--- config.mk ---
export PLATFORM = ihp-sg13g2
export DESIGN_NAME = imem_boot_sequencer_flat
export DESIGN_NICKNAME = d
export VERILOG_FILES = /design/src/rtl/imem_boot_sequencer_pkg.sv /design/src/rtl/imem_boot_sequencer_if.sv /design/src/rtl/imem_boot_sequencer_byte_word_assembler.sv /design/src/rtl/imem_boot_sequencer.sv /design/src/flat_wrapper.sv
export SDC_FILE = /design/constraint.sdc
export NUM_CORES = 1
export LEC_CHECK = 0
export BUFFER_PORTS_ARGS = -buffer_cell sg13g2_buf_2
export CAP_MARGIN = 20
export CORE_ASPECT_RATIO = 1.4
export CORE_MARGIN = 20
export CORE_UTILIZATION = 45
export DETAILED_ROUTE_END_ITERATION = 7
export PLACE_DENSITY = 0.7
export SETUP_SLACK_MARGIN = 0.2
export SYNTH_ARGS = -nofsm -noshare
export SYNTH_HDL_FRONTEND = slang
export SYNTH_SLANG_ARGS = --single-unit
--- constraint.sdc ---
create_clock -name clock -period 2 [get_ports clock]
set_clock_uncertainty 0.15 [all_clocks]
set_input_delay 0.1 -clock clock [delete_from_list [all_inputs] [get_ports clock]]
set_output_delay 0.1 -clock clock [all_outputs]
set_load 0.05 [all_outputs]
--- src/rtl/imem_boot_sequencer_pkg.sv ---
// Shared types and constants for the instruction-memory boot/test sequencer.
package imem_boot_pkg;

  typedef enum logic [2:0] {IDLE, HDR, LOAD, RUN, DONE} state_t;

  localparam logic [2:0] ST_NONE    = 3'd0;
  localparam logic [2:0] ST_PASS    = 3'd1;
  localparam logic [2:0] ST_FAIL    = 3'd2;
  localparam logic [2:0] ST_TIMEOUT = 3'd3;
  localparam logic [2:0] ST_BADLEN  = 3'd4;

  // riscv-tests exit syscall number placed in a7
  localparam int ECALL_EXIT = 93;

endpackage

--- src/rtl/imem_boot_sequencer_if.sv ---
// Byte-stream input and instruction-memory load port of the boot sequencer.
interface imem_boot_sequencer_if #(parameter int WIDTH = 32);
  logic             rx_valid;
  logic [7:0]       rx_data;
  logic             rx_ready;
  logic             ins_mem_en;
  logic [WIDTH-1:0] ins_mem_data;
  logic [WIDTH-1:0] ins_mem_addr;

  modport master (input rx_valid, rx_data,
                  output rx_ready, ins_mem_en, ins_mem_data, ins_mem_addr);
  modport slave  (output rx_valid, rx_data,
                  input rx_ready, ins_mem_en, ins_mem_data, ins_mem_addr);
endinterface

--- src/rtl/imem_boot_sequencer_byte_word_assembler.sv ---
// Packs a little-endian byte stream into 32-bit words; word_valid pulses the
// cycle after the fourth byte of each word.
module byte_word_assembler (
  input  logic        clock,
  input  logic        reset,
  input  logic        clear,
  input  logic        byte_valid,
  input  logic [7:0]  byte_data,
  output logic [31:0] word,
  output logic        word_valid
);

  logic [1:0] cnt;

  // Shifting in from the top leaves the first byte in bits [7:0].
  always_ff @(posedge clock) begin
    if (reset || clear) begin
      word       <= '0;
      cnt        <= '0;
      word_valid <= 1'b0;
    end else begin
      word_valid <= byte_valid && (cnt == 2'd3);
      if (byte_valid) begin
        word <= {byte_data, word[31:8]};
        cnt  <= cnt + 2'd1;
      end
    end
  end

endmodule

--- src/rtl/imem_boot_sequencer.sv ---
// Loads a byte-streamed program into core instruction memory, runs the core
// and reports the riscv-tests exit result with the run-phase cycle count.
module imem_boot_sequencer
  import imem_boot_pkg::*;
#(
  parameter int WIDTH      = 32,
  parameter int IMEM_DEPTH = 512,
  parameter int MAX_CYCLES = 100000,
  parameter int CNT_W      = 32
) (
  input  logic                 clock,
  input  logic                 reset,
  input  logic                 start,
  imem_boot_sequencer_if.master bus,
  output logic                 core_reset,
  input  logic [WIDTH-1:0]     core_gp,
  input  logic [WIDTH-1:0]     core_a7,
  output logic                 busy,
  output logic                 done,
  output logic [2:0]           status,
  output logic [WIDTH-2:0]     fail_test,
  output logic [CNT_W-1:0]     cycle_count
);

  state_t           state, next_state;
  logic [31:0]      asm_word;
  logic             asm_valid, asm_clear, byte_acc;
  logic [31:0]      n_words, idx;
  logic [WIDTH-1:0] a7_prev;
  logic             hdr_bad, last_word, exit_hit, timeout_hit;

  assign byte_acc    = bus.rx_valid & bus.rx_ready;
  assign hdr_bad     = (asm_word == 32'd0) || (asm_word > 32'(IMEM_DEPTH));
  assign last_word   = (idx == n_words - 32'd1);
  // Core registers survive core reset, so only a fresh write of 93 counts.
  assign exit_hit    = (core_a7 == WIDTH'(ECALL_EXIT)) && (a7_prev != WIDTH'(ECALL_EXIT));
  assign timeout_hit = (cycle_count == CNT_W'(MAX_CYCLES - 1));

  byte_word_assembler u_asm (
    .clock      (clock),
    .reset      (reset),
    .clear      (asm_clear),
    .byte_valid (byte_acc),
    .byte_data  (bus.rx_data),
    .word       (asm_word),
    .word_valid (asm_valid)
  );

  always_ff @(posedge clock) begin
    if (reset) state <= IDLE;
    else       state <= next_state;
  end

  always_comb begin
    next_state = state;
    case (state)
      IDLE: if (start) next_state = HDR;
      HDR:  if (asm_valid) next_state = hdr_bad ? DONE : LOAD;
      LOAD: if (asm_valid && last_word) next_state = RUN;
      RUN:  if (exit_hit || timeout_hit) next_state = DONE;
      DONE: if (start) next_state = HDR;
      default: next_state = IDLE;
    endcase
  end

  always_comb begin
    bus.rx_ready     = (state == HDR) || (state == LOAD);
    bus.ins_mem_en   = (state == LOAD) && asm_valid;
    bus.ins_mem_data = WIDTH'(asm_word);
    bus.ins_mem_addr = WIDTH'(idx);
    busy             = (state == HDR) || (state == LOAD) || (state == RUN);
    done             = (state == DONE);
    asm_clear        = start && ((state == IDLE) || (state == DONE));
  end

  always_ff @(posedge clock) begin
    if (reset) begin
      core_reset  <= 1'b1;
      n_words     <= '0;
      idx         <= '0;
      a7_prev     <= '0;
      status      <= ST_NONE;
      fail_test   <= '0;
      cycle_count <= '0;
    end else begin
      // Registered from next_state so release lines up with the first RUN cycle.
      core_reset <= (next_state != RUN);
      a7_prev    <= core_a7;
      if (asm_clear) begin
        status    <= ST_NONE;
        fail_test <= '0;
      end
      if (state == HDR && asm_valid) begin
        n_words <= asm_word;
        idx     <= '0;
        if (hdr_bad) status <= ST_BADLEN;
      end
      if (bus.ins_mem_en) idx <= idx + 32'd1;
      if (next_state == RUN)
        cycle_count <= (state == RUN) ? cycle_count + CNT_W'(1) : '0;
      if (state == RUN) begin
        if (exit_hit) begin
          if (core_gp == WIDTH'(1)) begin
            status <= ST_PASS;
          end else begin
            status    <= ST_FAIL;
            fail_test <= core_gp[WIDTH-1:1];
          end
        end else if (timeout_hit) begin
          status <= ST_TIMEOUT;
        end
      end
    end
  end

endmodule

--- src/flat_wrapper.sv ---
// flat-port wrapper written by rule: the top's interface ports become plain ports
module imem_boot_sequencer_flat import imem_boot_pkg::*;
#(
  parameter int WIDTH      = 32,
  parameter int IMEM_DEPTH = 512,
  parameter int MAX_CYCLES = 100000,
  parameter int CNT_W      = 32
)
  (clock, reset, start, core_reset, core_gp, core_a7, busy, done, status, fail_test, cycle_count, bus_rx_valid, bus_rx_data, bus_rx_ready, bus_ins_mem_en, bus_ins_mem_data, bus_ins_mem_addr);
  imem_boot_sequencer_if #(.WIDTH(WIDTH)) bus_i ();
  input  logic clock;
  input  logic reset;
  input  logic start;
  output logic core_reset;
  input  logic [WIDTH-1:0] core_gp;
  input  logic [WIDTH-1:0] core_a7;
  output logic busy;
  output logic done;
  output logic [2:0] status;
  output logic [WIDTH-2:0] fail_test;
  output logic [CNT_W-1:0] cycle_count;
  input wire logic [$bits(bus_i.rx_valid)-1:0] bus_rx_valid;
  input wire logic [$bits(bus_i.rx_data)-1:0] bus_rx_data;
  output wire logic [$bits(bus_i.rx_ready)-1:0] bus_rx_ready;
  output wire logic [$bits(bus_i.ins_mem_en)-1:0] bus_ins_mem_en;
  output wire logic [$bits(bus_i.ins_mem_data)-1:0] bus_ins_mem_data;
  output wire logic [$bits(bus_i.ins_mem_addr)-1:0] bus_ins_mem_addr;
  assign bus_i.rx_valid = bus_rx_valid;
  assign bus_i.rx_data = bus_rx_data;
  assign bus_rx_ready = bus_i.rx_ready;
  assign bus_ins_mem_en = bus_i.ins_mem_en;
  assign bus_ins_mem_data = bus_i.ins_mem_data;
  assign bus_ins_mem_addr = bus_i.ins_mem_addr;
  imem_boot_sequencer #(.WIDTH(WIDTH), .IMEM_DEPTH(IMEM_DEPTH), .MAX_CYCLES(MAX_CYCLES), .CNT_W(CNT_W)) u_core (.clock(clock), .reset(reset), .start(start), .bus(bus_i), .core_reset(core_reset), .core_gp(core_gp), .core_a7(core_a7), .busy(busy), .done(done), .status(status), .fail_test(fail_test), .cycle_count(cycle_count));
endmodule
--- ihp-sg13g2_excerpts/config.mk ---
# Excerpt of ihp-sg13g2/config.mk
# A value set with ?= is a default, which the design's own settings replace.
export DONT_USE_CELLS += \
sg13g2_lgcp_1 \
sg13g2_sighold \
sg13g2_slgcp_1 \
sg13g2_dfrbp_2
export IO_PLACER_V ?= Metal2
export IO_PLACER_H ?= Metal3
export CORE_MARGIN ?= 17.5
export PLACE_DENSITY ?= 0.65
export MIN_ROUTING_LAYER    ?= Metal2
export MAX_ROUTING_LAYER    ?= Metal5
--- ihp-sg13g2_excerpts/tech.lef ---
# Excerpt of ihp-sg13g2/lef/sg13g2_tech.lef
LAYER Metal2
  TYPE ROUTING ;
  DIRECTION VERTICAL ;
  PITCH 0.48 ;
  WIDTH 0.20 ;
END Metal2
LAYER Metal3
  TYPE ROUTING ;
  DIRECTION HORIZONTAL ;
  PITCH 0.42 ;
  WIDTH 0.20 ;
END Metal3
LAYER Metal4
  TYPE ROUTING ;
  DIRECTION VERTICAL ;
  PITCH 0.48 ;
  WIDTH 0.20 ;
END Metal4
LAYER Metal5
  TYPE ROUTING ;
  DIRECTION HORIZONTAL ;
  PITCH 0.42 ;
  WIDTH 0.20 ;
END Metal5
# Excerpt of ihp-sg13g2/lef/sg13g2_stdcell.lef
SITE CoreSite
  CLASS CORE ;
  SIZE 0.48 BY 3.78 ;
END CoreSite
--- ihp-sg13g2_excerpts/setRC.tcl ---
# Excerpt of ihp-sg13g2/setRC.tcl
# kohm/um and pF/um, for estimates until the routed wires are extracted.
set_layer_rc -layer Metal2 -resistance 2.53519E-03 -capacitance 1.69121E-04
set_layer_rc -layer Metal3 -resistance 1.54329E-03 -capacitance 1.82832E-04
set_layer_rc -layer Metal4 -resistance 6.31424E-04 -capacitance 1.66454E-04
set_layer_rc -layer Metal5 -resistance 6.84051E-04 -capacitance 8.57431E-05
set_wire_rc -signal -resistance 2.07259E-03 -capacitance 1.73072E-04
set_wire_rc -clock -resistance 2.48603E-03 -capacitance 1.44812E-04
--- ihp-sg13g2_excerpts/cells.lib ---
/* Parts of the Liberty data used for synthesis and timing (excerpt, values as in the source). It
   holds, for a selection of cell families, the type with the most total area after synthesis of run
   1. It also covers part of the worst setup path after layout of run 1. Delay tables are given for
   some arcs of that path. Everything else is left out. */
/* ihp-sg13g2/lib/sg13g2_stdcell_typ_1p20V_25C.lib */
library (sg13g2_stdcell_typ_1p20V_25C) {
  delay_model : table_lookup;
  capacitive_load_unit (1,pf);
  leakage_power_unit : "1pW";
  time_unit : "1ns";
  voltage_unit : "1V";
  input_threshold_pct_fall : 50;
  input_threshold_pct_rise : 50;
  nom_temperature : 25;
  nom_voltage : 1.2;
  output_threshold_pct_fall : 50;
  output_threshold_pct_rise : 50;
  slew_lower_threshold_pct_fall : 20;
  slew_lower_threshold_pct_rise : 20;
  slew_upper_threshold_pct_fall : 80;
  slew_upper_threshold_pct_rise : 80;
  operating_conditions (sg13g2_stdcell_typ_1p20V_25C) {
    process : 1;
    temperature : 25;
    voltage : 1.2;
  }
  lu_table_template (TIMING_DELAY_7x7ds1) {
    variable_1 : input_net_transition;
    variable_2 : total_output_net_capacitance;
  }
  cell (sg13g2_a21oi_1) {
    area : 9.072;
    cell_leakage_power : 114.477;
    pin (Y) {
      direction : "output";
      function : "!((A1*A2)+B1)";
    }
    pin (A1) {
      direction : "input";
      capacitance : 0.00301392;
      rise_capacitance : 0.00298592;
      fall_capacitance : 0.00304192;
    }
    pin (A2) {
      direction : "input";
      capacitance : 0.00304949;
      rise_capacitance : 0.00309582;
      fall_capacitance : 0.00300316;
    }
    pin (B1) {
      direction : "input";
      capacitance : 0.00287829;
      rise_capacitance : 0.0029488;
      fall_capacitance : 0.00280779;
    }
  }
  cell (sg13g2_dfrbpq_1) {
    area : 48.9888;
    cell_leakage_power : 510.516;
    pin (Q) {
      direction : "output";
      function : "IQ";
    }
    pin (CLK) {
      direction : "input";
      capacitance : 0.00276968;
      rise_capacitance : 0.00296935;
      fall_capacitance : 0.00253673;
    }
    pin (D) {
      direction : "input";
      capacitance : 0.00141962;
      rise_capacitance : 0.00140953;
      fall_capacitance : 0.00142972;
    }
    pin (RESET_B) {
      direction : "input";
      capacitance : 0.00508666;
      rise_capacitance : 0.00509659;
      fall_capacitance : 0.00507838;
    }
    ff (IQ,IQN) {
      clear : "RESET_B'";
      clocked_on : "CLK";
      next_state : "D";
    }
  }
  cell (sg13g2_mux2_1) {
    area : 18.144;
    pin (X) {
      direction : "output";
      function : "(!S*A0)+(S*A1)";
      timing () {
        related_pin : "A1";
        timing_sense : positive_unate;
        timing_type : combinational;
        cell_fall (TIMING_DELAY_7x7ds1) {
          index_1 ("0.0186, 0.0966, 0.174, 0.3294, 0.6408, 1.263, 2.5074");
          index_2 ("0.001, 0.0234, 0.039, 0.0648, 0.108, 0.18, 0.3");
          values ( \
            "0.0969935, 0.171768, 0.209285, 0.267736, 0.364094, 0.52397, 0.790293", \
            "0.128675, 0.204437, 0.242149, 0.300674, 0.397011, 0.557194, 0.823168", \
            "0.152699, 0.230586, 0.268573, 0.327502, 0.423945, 0.58401, 0.850178", \
            "0.188545, 0.271794, 0.310339, 0.370033, 0.467021, 0.627078, 0.893433", \
            "0.239042, 0.332715, 0.372456, 0.432614, 0.529993, 0.690466, 0.957403", \
            "0.306832, 0.41617, 0.459313, 0.521213, 0.618894, 0.779639, 1.04617", \
            "0.400154, 0.532625, 0.581955, 0.649399, 0.748703, 0.910653, 1.17651" \
          );
        }
      }
    }
    pin (A0) {
      direction : "input";
      capacitance : 0.00278055;
      rise_capacitance : 0.00282301;
      fall_capacitance : 0.00273808;
    }
    pin (A1) {
      direction : "input";
      capacitance : 0.00288461;
      rise_capacitance : 0.0029269;
      fall_capacitance : 0.00284232;
    }
    pin (S) {
      direction : "input";
      capacitance : 0.00505031;
      rise_capacitance : 0.00509659;
      fall_capacitance : 0.00500403;
    }
  }
  cell (sg13g2_nand2_1) {
    area : 7.2576;
    cell_leakage_power : 81.2456;
    pin (Y) {
      direction : "output";
      function : "!(A*B)";
    }
    pin (A) {
      direction : "input";
      capacitance : 0.00288593;
      rise_capacitance : 0.00292764;
      fall_capacitance : 0.00284422;
    }
    pin (B) {
      direction : "input";
      capacitance : 0.00297812;
      rise_capacitance : 0.00309603;
      fall_capacitance : 0.0028602;
    }
  }
  cell (sg13g2_o21ai_1) {
    area : 9.072;
    pin (Y) {
      direction : "output";
      function : "!((A1+A2)*B1)";
      timing () {
        related_pin : "A1";
        timing_sense : negative_unate;
        timing_type : combinational;
        cell_rise (TIMING_DELAY_7x7ds1) {
          index_1 ("0.0186, 0.0966, 0.174, 0.3294, 0.6408, 1.263, 2.5074");
          index_2 ("0.001, 0.0234, 0.039, 0.0648, 0.108, 0.18, 0.3");
          values ( \
            "0.0668415, 0.223627, 0.330984, 0.508018, 0.804765, 1.29807, 2.12143", \
            "0.0953483, 0.256032, 0.363672, 0.540956, 0.837477, 1.33134, 2.15476", \
            "0.113884, 0.283765, 0.391799, 0.569293, 0.86581, 1.36012, 2.18272", \
            "0.14018, 0.334521, 0.447091, 0.626565, 0.923634, 1.41808, 2.24234", \
            "0.177062, 0.419033, 0.545726, 0.737104, 1.04045, 1.5361, 2.35958", \
            "0.230108, 0.545586, 0.69841, 0.92049, 1.25197, 1.76604, 2.59242", \
            "0.311662, 0.729801, 0.929623, 1.20332, 1.59581, 2.17108, 3.04503" \
          );
        }
      }
    }
    pin (A1) {
      direction : "input";
      capacitance : 0.00337155;
      rise_capacitance : 0.00346418;
      fall_capacitance : 0.00327892;
    }
    pin (A2) {
      direction : "input";
      capacitance : 0.0033406;
      rise_capacitance : 0.00352754;
      fall_capacitance : 0.00315366;
    }
    pin (B1) {
      direction : "input";
      capacitance : 0.00320963;
      rise_capacitance : 0.00329962;
      fall_capacitance : 0.00311964;
    }
  }
}
Cells and area after synthesis of run 1, for the excerpt's cell types
{"lib_cell": "dfrbpq_1", "count": 201, "area_um2": 9846.7}
{"lib_cell": "nand2_1", "count": 197, "area_um2": 1429.7}
{"lib_cell": "a21oi_1", "count": 114, "area_um2": 1034.2}
{"lib_cell": "o21ai_1", "count": 108, "area_um2": 979.8}
{"lib_cell": "mux2_1", "count": 5, "area_um2": 90.7}
{"lib_cell": "other types (33)", "count": 737, "area_um2": 7380.1}
{"lib_cell": "all cells", "count": 1362, "area_um2": 20761.3}

Slew, load and delay along the final worst setup path of run 1
With extracted wires. A load is pins plus wire; the timer also models wire resistance, so a delay can differ from the table's value at that load.
{"block": "layout_launch", "kind": "reg-to-reg", "launch_clock_arrival_ns": 0.3040}
{"lib_cell": "dfrbpq_2", "arc": "CLK to Q", "edge_in_out": "rise to fall", "wire_delay_in_ns": 0.0000, "input_slew_ns": 0.0270, "load_pF": 0.0127, "arc_delay_ns": 0.1866}
{"lib_cell": "nor4_2", "arc": "A to Y", "edge_in_out": "fall to rise", "wire_delay_in_ns": 0.0002, "input_slew_ns": 0.0327, "load_pF": 0.0043, "arc_delay_ns": 0.1353}
{"lib_cell": "nand4_1", "arc": "D to Y", "edge_in_out": "rise to fall", "wire_delay_in_ns": 0.0000, "input_slew_ns": 0.1000, "load_pF": 0.0150, "arc_delay_ns": 0.2226}
{"lib_cell": "nor4_2", "arc": "C to Y", "edge_in_out": "fall to rise", "wire_delay_in_ns": 0.0004, "input_slew_ns": 0.2021, "load_pF": 0.0032, "arc_delay_ns": 0.1489}
{"lib_cell": "buf_2", "arc": "A to X", "edge_in_out": "rise to rise", "wire_delay_in_ns": 0.0000, "input_slew_ns": 0.1084, "load_pF": 0.0184, "arc_delay_ns": 0.1242}
{"lib_cell": "a22oi_1", "arc": "B1 to Y", "edge_in_out": "rise to fall", "wire_delay_in_ns": 0.0005, "input_slew_ns": 0.0501, "load_pF": 0.0118, "arc_delay_ns": 0.0966}
{"lib_cell": "buf_2", "arc": "A to X", "edge_in_out": "fall to fall", "wire_delay_in_ns": 0.0002, "input_slew_ns": 0.0941, "load_pF": 0.0071, "arc_delay_ns": 0.1045}
{"lib_cell": "mux2_1", "arc": "A1 to X", "edge_in_out": "fall to fall", "wire_delay_in_ns": 0.0000, "input_slew_ns": 0.0264, "load_pF": 0.0036, "arc_delay_ns": 0.1087}
{"lib_cell": "a22oi_1", "arc": "B2 to Y", "edge_in_out": "fall to rise", "wire_delay_in_ns": 0.0000, "input_slew_ns": 0.0370, "load_pF": 0.0123, "arc_delay_ns": 0.1230}
{"lib_cell": "buf_8", "arc": "A to X", "edge_in_out": "rise to rise", "wire_delay_in_ns": 0.0002, "input_slew_ns": 0.1403, "load_pF": 0.0688, "arc_delay_ns": 0.1337}
{"lib_cell": "buf_16", "arc": "A to X", "edge_in_out": "rise to rise", "wire_delay_in_ns": 0.0031, "input_slew_ns": 0.0504, "load_pF": 0.0344, "arc_delay_ns": 0.0779}
{"lib_cell": "buf_1", "arc": "A to X", "edge_in_out": "rise to rise", "wire_delay_in_ns": 0.0004, "input_slew_ns": 0.0236, "load_pF": 0.0105, "arc_delay_ns": 0.0795}
{"lib_cell": "nand2_1", "arc": "A to Y", "edge_in_out": "rise to fall", "wire_delay_in_ns": 0.0001, "input_slew_ns": 0.0509, "load_pF": 0.0051, "arc_delay_ns": 0.0580}
{"lib_cell": "o21ai_1", "arc": "A1 to Y", "edge_in_out": "fall to rise", "wire_delay_in_ns": 0.0000, "input_slew_ns": 0.0480, "load_pF": 0.0017, "arc_delay_ns": 0.0826}
{"block": "layout_path_end", "arrival_ns": 1.9915, "required_time_ns": 2.0292, "setup_slack_ns": 0.0376}

==> results of run 1 <==
metrics by stage:
stage / hold WS [ns] / std cells / TNS [ns] / utilization
after detailed placement: 0.111 / 1853 / -4.26 / 0.549
after floorplan: 0.0401 / 1562 / 0 / -
after global routing: 0.0962 / 2011 / -2.08 / 0.632
after global placement: 0.110 / 1853 / -2.25 / 0.549
final: 0.101 / 2011 / 0 / 0.632
after CTS: 0.0578 / 1983 / 0 / 0.617
path summary, 6_finish.rpt:
kind	end	depth (start not counted)	slack (ns)
max	u_core.cycle_count[8]	13	0.04
min	u_core.status[0]	6	0.10
max reg2reg	u_core.cycle_count[8]	13	0.04
min reg2reg	u_core.u_asm.word_valid	2	0.15
cell type report:
type | instances | area [µm²] | area share
flip-flops and latches | 201 | 9900 | 0.347
clock inverters | 1 | 5.44 | 0.000191
inverters | 39 | 214 | 0.00750
multi-input cells | 985 | 9690 | 0.340
repair buffers | 550 | 5850 | 0.205
tie cells | 201 | 1460 | 0.0511
clock buffers | 34 | 1430 | 0.0502
layout by cell type, fill, tap and decap left out, drive strengths merged:
master and count:
nor2 91, a221oi 6, tiehi 201, nor3 22, and4 8, or2 11, inv 40, dlygate4sd3 86
nand3b 29, dfrbpq 201, nand4 44, a22oi 70, o21ai 108, nand3 46, xor2 16, or4 17
and2 25, mux2 11, nand2b 4, nand2 197, nor2b 67, xnor2 14, and3 6, or3 22
buf 498, a21oi 115, a21o 6, nor4 50
critical path, delay by kind of cell (launching register included):
kind	cells	cell delay [ns]
flops	1	0.19
buf+inv	5	0.51
simple gates	4	0.57
compound gates	3	0.30
mux	1	0.11
flip-flops by register name, indices dropped and copies added (netlist names):
signal / flops
u_core.fail_test: 31
u_core.u_asm.word: 32
u_core.cycle_count: 32
u_core.n_words: 32
u_core.state: 3
u_core.bus.ins_mem_addr: 32
u_core.u_asm.cnt: 2
u_core.u_asm.word_valid: 1
u_core.status: 3
u_core.a7_prev: 32
u_core.core_reset: 1
what timing repair did:
item / CTS / global route
resized for setup: 26 / 59
hold endpoints to repair: 79 / 0
hold buffers: 86 / 0
setup buffers: 9 / 28
gates cloned: 0 / 0
endpoints found under the setup margin: 40 / 83
pin swaps: 16 / 59
routing by layer:
layer,vias up,part of all wire,global-route usage
Metal3,396,0.37,0.136
Metal1,6040,-,-
Metal2,5351,0.58,0.298
Metal5,-,0,0
Metal4,0,0.055,0.00703
where the power goes:
part           total, mW  internal, mW  switching, mW
registers           5.49          5.48        0.00805
logic              0.438         0.212          0.225
clock network       3.49          2.28           1.21
total               9.42          7.97           1.45
cell families after synthesis:
logic type	Yosys count
simple gates	639
compound gates	305
flops	201
buf+inv	175
xor+xnor	30
mux	11
other cells	1
==> results.py, run 1 <==
metrics = {
    "outcome": {
        "result_of_the_run": "complete, no violations",
    },
    "routing": {
        "drt_wl_total_um": 53400,
        "wl_metal3_um": 19600,
        "route.detailed.drc": 0,
        "metal4RoutedLength_um": 2940,
        "routed_wire_length_per_instance_um": 26.5,
        "viasPerCell": 5.86,
        "drtPass1Iterations": 4,
        "postRouteAntennaNets": 0,
        "wl_metal2_um": 30800,
        "drt_first_iter_violations": 764,
        "vias": 11787,
    },
    "cells_and_area": {
        "layout-area-overhead-vs-synth_pct": 37.5,
        "nFillCells": 2304,
        "final_net_count": 2085,
        "num_antenna_cells": 0,
        "final_design_area_no_fill_mm2": 0.0285,
        "layout-drive-gt1-share": 0.185,
    },
    "timing": {
        "max_fanout_violation_count": 0,
        "tightest_slew_ns": 0.305,
        "fmax_mhz": 510,
        "hold_violations": 0,
        "slew_headroom": 0.878,
        "period_share": 0.981,
        "unrepaired_setup_endpoints_after_global_routing": "true",
        "finalSetupViolCount": 0,
        "setup_ws_final_ns": 0.0376,
        "timing.final.crit_period_ns": 1.96,
        "report.final.slew_viol_count": 0,
    },
    "setup_path": {
        "setup.worst_path.end_class": "flip-flop",
        "critical_path.startpoint_type": "flip-flop",
        "worstPathArrival_ns": 1.99,
        "cp_max_fo": 8,
        "crit_path_max_incr_delay_ns": 0.22,
        "critPathLaunch": "u_core.cycle_count[21]",
        "worst-endpoint-required_ns": 2.03,
        "setup.worst_path.class": "flip-flop to flip-flop",
        "worst_r2r_startpoint": "u_core.cycle_count[21]",
        "crit_path_cell_trace": "nor4_2 > nand4_1 > nor4_2 > buf_2 > a22oi_1 > buf_2 > mux2_1 > a22oi_1 > buf_8 > buf_16 > buf_1 > nand2_1 > o21ai_1",
        "cp_slowest_cell": "nand4_1",
    },
    "clocking": {
        "cts_root_buffer": "buf_8",
        "cts_max_path_buffers": 3,
        "clock_sinks": 201,
        "tritoncts": "built",
        "clock_transition_time_at_the_flip_flop_clock_pins_of_the_worst_setup_and_hold_paths_ns": 0.03,
        "count_of_h_tree_levels_built_during_cts": 2,
        "cts_made_buffers": 31,
        "insertion_delay_ns": 0.31,
    },
    "logic_synthesis": {
        "post_synth_and_or_nand_nor_area_fraction": 0.283,
        "synthCells": 1362,
        "synth_commonest_cells": "dfrbpq_1 (201), nand2_1 (197), a21oi_1 (114)",
        "postSynth.topFlopCell": "dfrbpq_1",
        "synthesis.area_mm2": 0.0208,
        "combinational_family_with_the_most_area_after_synthesis": "simple AND/OR/NAND/NOR gates",
        "netlist-cell-type-count": 38,
        "yosysMostFrequentCell": "dfrbpq_1",
        "post-synth-top-area-fraction": 0.474,
        "yosys-top-cells-area": "dfrbpq_1 (47%), nand2_1 (6.9%), a21oi_1 (5.0%)",
        "synth_top_cell_by_area": "dfrbpq_1",
        "yosysWarningCount": 1,
        "synth_compound_area_frac": 0.142,
        "yosys.area_share.xor_xnor": 0.0210,
        "synth.area.mux_share": 0.0101,
        "ys_ff_latch": 201,
        "average_size_of_a_mapped_cell_um2": 15.2,
        "yosysSeqAreaShare": 0.474,
    },
    "placed_design": {
        "dpl-instance-area_mm2": 0.0248,
        "dp.final_hpwl_um": 40700,
        "numPortBuffers": 210,
        "place.gp.congestion": 0.574,
        "place_worst_setup_slack_ns": -0.202,
    },
    "grt": {
        "track_usage": 0.106,
        "wire_length_of_the_first_global_routing_pass_um": 80200,
        "grt_pass1_vias": 11157,
        "grt_max_degree": 9,
        "grt_antenna_before_repair": 0,
        "globalRoute.totalOverflow": 0,
    },
    "floorplan": {
        "taps": 0,
        "ios": 211,
        "dieHeight_um": 294,
        "floorplan.rows": 66,
        "coreArea_mm2": 0.0451,
        "die_area_mm2": 0.0652,
        "start_util": 0.460,
        "fp.dieW_um": 222,
    },
    "power_and_ir_drop": {
        "worst_ir_drop_vdd_uv": 10900,
        "cellLeakagePower_nw": 1220,
        "power.density_cell_area_mw_per_mm2": 330,
        "post-layout-total-power_mw": 9.42,
    },
    "worst_hold_path": {
        "min_path_type": "input port to flip-flop",
        "hold_path_startpoint": "core_gp[0]",
    },
    "job": {
        "cap_violations": 0,
    },
}
Note: power is estimated with default switching activity, not from simulation.
==> run 2: changes to the inputs <==
- SYNTH_HIERARCHICAL: unset -> 1
==> run 2 against run 1 <==
  * The run now ends with setup timing unresolved
  * Synthesized area shrank 6.5%
  * Sequential power is essentially flat
  * Register-to-register slack lost 0.10 ns
  * Synthesized cell count shrank 12%
  * Via count shrank 9.0%
  * Count of clock-buffer cells in the layout is the same
  * First-iteration DRC count shrank 23%
  * Largest cell class unchanged
  * Non-clock buffer count grew 29
  * Die area shrank 5.5%
==> results.py, run 2 <==
metrics = {
    "timing": {
        "fin_setup_tns_ns": -1.31,
        "finalSetupViolCount": 31,
        "fmax_mhz": 484,
        "timing.final.crit_period_ns": 2.07,
        "hold_violations": 0,
        "tightest_slew_ns": 0.346,
        "report.final.slew_viol_count": 0,
        "setup_ws_final_ns": -0.0668,
        "slew_headroom": 0.862,
        "unrepaired_setup_endpoints_after_global_routing": "true",
        "period_share": 1.03,
        "final.hold.worst_slack_ns": 0.0625,
        "max_fanout_violation_count": 0,
    },
    "grt": {
        "wire_length_of_the_first_global_routing_pass_um": 73700,
        "grt_pass1_vias": 10506,
        "grt_antenna_before_repair": 0,
        "globalRoute.totalOverflow": 0,
        "grt_max_degree": 9,
        "track_usage": 0.102,
    },
    "logic_synthesis": {
        "postSynth.topFlopCell": "dfrbpq_1",
        "synth_commonest_cells": "dfrbpq_1 (201), nand2_1 (143), nor2_1 (114)",
        "yosysSeqAreaShare": 0.507,
        "synth_top_cell_by_area": "dfrbpq_1",
        "post-synth-top-area-fraction": 0.507,
        "yosys-top-cells-area": "dfrbpq_1 (51%), nand2_1 (5.3%), nor2_1 (4.3%)",
        "netlist-cell-type-count": 34,
        "synthesis.area_mm2": 0.0194,
        "average_size_of_a_mapped_cell_um2": 16.2,
        "yosysMostFrequentCell": "dfrbpq_1",
        "ys_ff_latch": 201,
        "synthCells": 1200,
        "yosysWarningCount": 5,
    },
    "setup_path": {
        "critical_path.startpoint_type": "flip-flop",
        "regToRegEndpoint": "u_core/state[0]",
        "worst_r2r_startpoint": "u_core/n_words[3]",
        "critPathBufInv": 5,
        "critPathTopFamily": "simple AND/OR/NAND/NOR gates",
        "crit_path_cell_trace": "nor4_2 > buf_2 > buf_1 > nand3_1 > nor4_1 > xnor2_1 > nor4_1 > nand4_1 > o21ai_1 > buf_8 > buf_16 > buf_8 > and2_1",
        "r2r_slack_ns": -0.07,
        "worst-endpoint-required_ns": 2.04,
        "crit_path_max_incr_delay_ns": 0.19,
        "cp_slowest_cell": "nor4_1",
        "setup.worst_path.end_class": "flip-flop",
        "cp_max_fo": 8,
        "worstPathArrival_ns": 2.10,
        "reg2regPathDepth": 13,
        "setup.worst_path.class": "flip-flop to flip-flop",
    },
    "cells_and_area": {
        "layout-drive-gt1-share": 0.219,
        "mostFrequentLayoutCell": "buf_2",
        "finish.utilization": 0.654,
        "multi_input_comb_area_mm2": 0.00863,
        "num_antenna_cells": 0,
        "nFillCells": 2140,
        "final_design_area_no_fill_mm2": 0.0277,
        "layout-area-overhead-vs-synth_pct": 42.8,
        "layout_common_cells": "buf_2 (237), buf_1 (221), tiehi (201)",
        "layout.area.seq_mm2": 0.00988,
        "final_net_count": 1990,
    },
    "clocking": {
        "tritoncts": "built",
        "cts_max_path_buffers": 3,
        "cts_root_buffer": "buf_8",
        "clock_sinks": 201,
        "clock_transition_time_at_the_flip_flop_clock_pins_of_the_worst_setup_and_hold_paths_ns": 0.03,
        "insertion_delay_ns": 0.30,
        "cts_made_buffers": 31,
        "count_of_h_tree_levels_built_during_cts": 2,
    },
    "power_and_ir_drop": {
        "p_sw_mw": 1.41,
        "p_int_mw": 8.04,
        "clock_power_share": 0.364,
        "worst_ir_drop_vdd_uv": 8830,
        "power.share.switching": 0.149,
        "cellLeakagePower_nw": 1100,
        "power.density_cell_area_mw_per_mm2": 341,
        "combinationalPowerShare": 0.054,
        "seqPwrFrac": 0.581,
    },
    "job": {
        "cap_violations": 0,
    },
    "worst_hold_path": {
        "hold_path_startpoint": "core_gp[0]",
        "min_path_type": "input port to flip-flop",
        "hold-path-cell-count": 6,
        "hold_end": "u_core/status[0]",
    },
    "outcome": {
        "violations": "setup timing",
        "result_of_the_run": "complete, but fails checks",
    },
    "floorplan": {
        "fp.dieW_um": 216,
        "taps": 0,
        "floorplan.rows": 64,
        "dieHeight_um": 286,
        "coreArea_mm2": 0.0424,
        "die_area_mm2": 0.0616,
        "ios": 211,
        "start_util": 0.458,
    },
    "placed_design": {
        "place.gp.congestion": 0.578,
        "dp.final_hpwl_um": 35500,
        "numPortBuffers": 210,
        "dpl-instance-area_mm2": 0.0237,
    },
    "routing": {
        "postRouteAntennaNets": 0,
        "routed_wire_length_per_instance_um": 25.4,
        "vias": 10723,
        "viasPerCell": 5.60,
        "drtPass1Iterations": 5,
        "drt_first_iter_violations": 590,
        "route.detailed.drc": 0,
        "drt_wl_total_um": 48700,
    },
}
-- run 2: cell count changes after synthesis, moves of 24 or more --
cell and change:
buf_1 -28, nand2_1 -54, a21oi_1 -26, nand3b_1 -24, a22oi_1 -36, nor3_1 +35, o21ai_1 -65, a21oi_2 +27
nand2b_1 +38, nor2_1 +24
-- run 2: cell type report --
cell class	instances	area share
multi-input cells	851	0.311
tie cells	201	0.0526
repair buffers	579	0.218
clock buffers	34	0.0517
inverters	49	0.00962
flip-flops and latches	201	0.357
clock inverters	1	0.000196
-- run 2: metrics by stage --
stage                     setup WS (ns)  total power [mW]  instances
after CTS                       -0.0593              9.45       1888
after global placement           -0.110              5.85       1719
after floorplan                 -0.0176              5.76       1399
final                           -0.0668              9.45       1916
after detailed placement         -0.152              5.86       1720
after global routing             -0.231              9.66       1916
-- run 2: worst max path at each step --
| stage | startpoint | to | slack, ns | cells after the start |
|---|---|---|---|---|
| after CTS | u_core/n_words[1] | u_core/state[0] | -0.06 | 13 |
| after detailed placement | u_core/n_words[6] | u_core/cycle_count[30] | -0.15 | 12 |
| after floorplan | u_core/bus.ins_mem_addr[11] | u_core/bus.ins_mem_addr[31] | -0.02 | 10 |
| after global placement | u_core/n_words[6] | u_core/cycle_count[30] | -0.11 | 12 |
| after global routing | u_core/n_words[3] | u_core/state[0] | -0.23 | 13 |
| final | u_core/n_words[3] | u_core/state[0] | -0.07 | 13 |
-- run 2: power groups by stage --
| stage | registers, mW | clock network (mW) | logic (mW) |
|---|---|---|---|
| 3_3_place_gp | 5.53 | 0 | 0.316 |
| 3_5_place_dp | 5.54 | 0 | 0.320 |
| 2_1_floorplan | 5.54 | 0 | 0.220 |
| 4_1_cts | 5.49 | 3.49 | 0.462 |
| 6_report | 5.49 | 3.44 | 0.514 |
| 5_1_grt | 5.49 | 3.62 | 0.552 |
-- run 2: worst register-to-register path, delay by kind of cell, from the launching register on --
family / cells / stage delay, ns
buf+inv: 5 / 0.47
compound gates: 1 / 0.18
xor+xnor: 1 / 0.11
simple gates: 6 / 0.86
flops: 1 / 0.18
-- run 2: per-layer routing --
metal   up-vias  share of wire  routed length (µm)  track usage
Metal5        -        0.00062                  30            0
Metal2     4864           0.56               27300        0.272
Metal3      332           0.40               19400        0.146
Metal1     5523              -                   -            -
Metal4        4          0.039                1870      0.00213
-- run 2: logic make-up (layout without fill, tap and decap cells) --
group | after synthesis | count (layout) | share of synthesized area
compound gates | 210 | 210 | 0.114
xor+xnor | 50 | 50 | 0.0374
buf+inv | 146 | 663 | 0.0658
flops | 201 | 201 | 0.507
mux | 6 | 6 | 0.00561
other cells | 2 | 201 | 0.000748
simple gates | 585 | 585 | 0.270
-- run 2: timing repair --
item,CTS,global route
hold endpoints to repair,75,0
setup buffers,44,28
cloned,0,0
pin swaps,17,60
endpoints found under the setup margin,68,78
resized for setup,34,54
hold buffers,89,0
==> run 3: changes to the inputs <==
- CTS_CLUSTER_SIZE: unset -> 4
- SYNTH_HIERARCHICAL: 1 -> unset
==> run 3 against run 2 <==
  * The flow now finishes without violations
  * Design area increased by 8.2%
  * Worst setup slack better by 0.10 ns
  * Power grew 29%
  * Wire length is 13% higher
  * Final cell count increased by 8.1%
  * Register-to-register slack better by 0.10 ns
  * Highest routed layer is now Metal4
==> results.py, run 3 (synthesis results as in run 1) <==
metrics = {
    "job": {
        "cap_violations": 0,
    },
    "power_and_ir_drop": {
        "power.density_cell_area_mw_per_mm2": 406,
        "cellLeakagePower_nw": 1170,
        "worst_ir_drop_vdd_uv": 9040,
        "post-layout-total-power_mw": 12.2,
    },
    "worst_hold_path": {
        "hold-path-cell-count": 6,
        "hold_end": "u_core.status[0]",
        "hold_path_startpoint": "core_gp[0]",
        "min_path_type": "input port to flip-flop",
    },
    "timing": {
        "max_fanout_violation_count": 0,
        "unrepaired_setup_endpoints_after_global_routing": "true",
        "fmax_mhz": 510,
        "slew_headroom": 0.887,
        "report.final.slew_viol_count": 0,
        "tightest_slew_ns": 0.283,
        "timing.final.crit_period_ns": 1.96,
        "hold_violations": 0,
        "period_share": 0.981,
        "finalSetupViolCount": 0,
    },
    "floorplan": {
        "taps": 0,
        "floorplan.rows": 66,
        "start_util": 0.460,
        "die_area_mm2": 0.0652,
        "fp.dieW_um": 222,
        "ios": 211,
        "dieHeight_um": 294,
        "coreArea_mm2": 0.0451,
    },
    "clocking": {
        "clock_transition_time_at_the_flip_flop_clock_pins_of_the_worst_setup_and_hold_paths_ns": 0.02,
        "count_of_h_tree_levels_built_during_cts": 3,
        "tritoncts": "built",
        "insertion_delay_ns": 0.33,
        "clock_sinks": 201,
        "cts_root_buffer": "buf_8",
        "cts_max_path_buffers": 3,
        "cts_made_buffers": 60,
    },
    "cells_and_area": {
        "layout-area-overhead-vs-synth_pct": 44.4,
        "layout_common_cells": "buf_2 (234), buf_1 (226), tiehi (201)",
        "final_design_area_no_fill_mm2": 0.0300,
        "nFillCells": 2225,
        "final_net_count": 2113,
        "num_antenna_cells": 0,
        "mostFrequentLayoutCell": "buf_2",
        "layout-drive-gt1-share": 0.197,
    },
    "placed_design": {
        "place.gp.congestion": 0.574,
        "dp.final_hpwl_um": 40700,
        "dpl-instance-area_mm2": 0.0248,
        "numPortBuffers": 210,
    },
    "setup_path": {
        "cp_max_fo": 8,
        "critical_path.startpoint_type": "flip-flop",
        "r2r_slack_ns": 0.04,
        "cp_slowest_cell": "or4_1",
        "setup.worst_path.end_class": "flip-flop",
        "worst_r2r_startpoint": "u_core.n_words[13]",
        "reg2regPathDepth": 12,
        "critPathBufInv": 4,
        "crit_path_max_incr_delay_ns": 0.25,
        "worst-endpoint-required_ns": 2.05,
        "setup.worst_path.class": "flip-flop to flip-flop",
        "critPathTopFamily": "simple AND/OR/NAND/NOR gates",
        "crit_path_cell_trace": "buf_1 > nor2_2 > and4_2 > buf_1 > nand3_1 > mux2_1 > nand4_1 > or4_1 > nor2_2 > buf_8 > buf_16 > o21ai_1",
        "worstPathArrival_ns": 2.02,
        "regToRegEndpoint": "u_core.cycle_count[28]",
    },
    "outcome": {
        "result_of_the_run": "complete, no violations",
    },
    "routing": {
        "route.detailed.drc": 0,
        "viasPerCell": 5.78,
        "routed_wire_length_per_instance_um": 26.6,
        "drtPass1Iterations": 4,
        "drt_wl_total_um": 55200,
        "metal4RoutedLength_um": 3470,
        "drt_first_iter_violations": 803,
        "wl_metal3_um": 20100,
        "vias": 11976,
        "wl_metal2_um": 31600,
        "postRouteAntennaNets": 0,
    },
    "grt": {
        "grt_max_degree": 9,
        "grt_pass1_vias": 11373,
        "globalRoute.totalOverflow": 0,
        "wire_length_of_the_first_global_routing_pass_um": 83000,
        "track_usage": 0.111,
        "grt_antenna_before_repair": 0,
    },
}
## run 3: cell count changes in the layout (fill, tap and decap cells not counted), sizes merged, moves of 24 or more
cell | previous run | this run
nand2b | 42 | 4
a22oi | 34 | 70
nor2 | 117 | 91
nand3b | 5 | 29
o21ai | 43 | 108
nand2 | 143 | 197
buf | 524 | 554
nor3 | 58 | 22
## run 3: what timing repair did
action                                  4_1_cts  5_1_grt
hold buffers                                 90        0
resized for setup                            34       50
setup buffers                                10       22
hold endpoints to repair                     79        0
endpoints found under the setup margin       37       77
pin swaps                                    18       44
## run 3: worst max-delay path by stage
stage / cells past startpoint / slack [ns] / start / end
floorplan: 11 / 0.09 / u_core.n_words[4] / u_core.cycle_count[17]
global placement: 11 / -0.12 / u_core.cycle_count[23] / u_core.cycle_count[19]
detailed placement: 11 / -0.20 / u_core.cycle_count[23] / u_core.cycle_count[16]
CTS: 10 / 0.05 / u_core.n_words[15] / u_core.cycle_count[3]
global route: 11 / -0.09 / u_core.n_words[5] / u_core.cycle_count[28]
finish: 12 / 0.04 / u_core.n_words[13] / u_core.cycle_count[28]
## run 3: where the power goes
part           internal (mW)  total (mW)  switching [mW]
clock                   4.53        6.22            1.70
sequential              5.49        5.50         0.00887
combinational          0.218       0.447           0.229
## run 3: per-layer routing
layer / up-vias / share of wire / GRT usage
Metal5: - / 0 / 0
Metal4: 0 / 0.063 / 0.00737
Metal3: 439 / 0.36 / 0.140
Metal2: 5405 / 0.57 / 0.314
Metal1: 6132 / - / -
## run 3: stage by stage
stage / utilization / hold WS (ns) / std cells / setup WS (ns) / TNS [ns]
detailed placement: 0.549 / 0.111 / 1853 / -0.202 / -4.26
global route: 0.664 / 0.0395 / 2072 / -0.0918 / -2.29
CTS: 0.654 / 0.0292 / 2050 / 0.0468 / 0
global placement: 0.549 / 0.110 / 1853 / -0.123 / -2.25
floorplan: - / 0.0401 / 1562 / 0.0861 / 0
finish: 0.664 / 0.0516 / 2072 / 0.0379 / 0
## run 3: area by class of cell
type / count / area [µm²] / area share
clock buffer: 95 / 2970 / 0.0990
inverter: 39 / 214 / 0.00714
clock inverter: 2 / 12.7 / 0.000424
multi-input combinational: 985 / 9690 / 0.323
timing repair buffer: 549 / 5740 / 0.192
sequential: 201 / 9890 / 0.330
tie: 201 / 1460 / 0.0486
## run 3: tightest hold or removal path: cells and delay by family
kind	cells	cell delay, ns
compound gates	1	0.09
buf+inv	2	0.09
simple gates	3	0.21
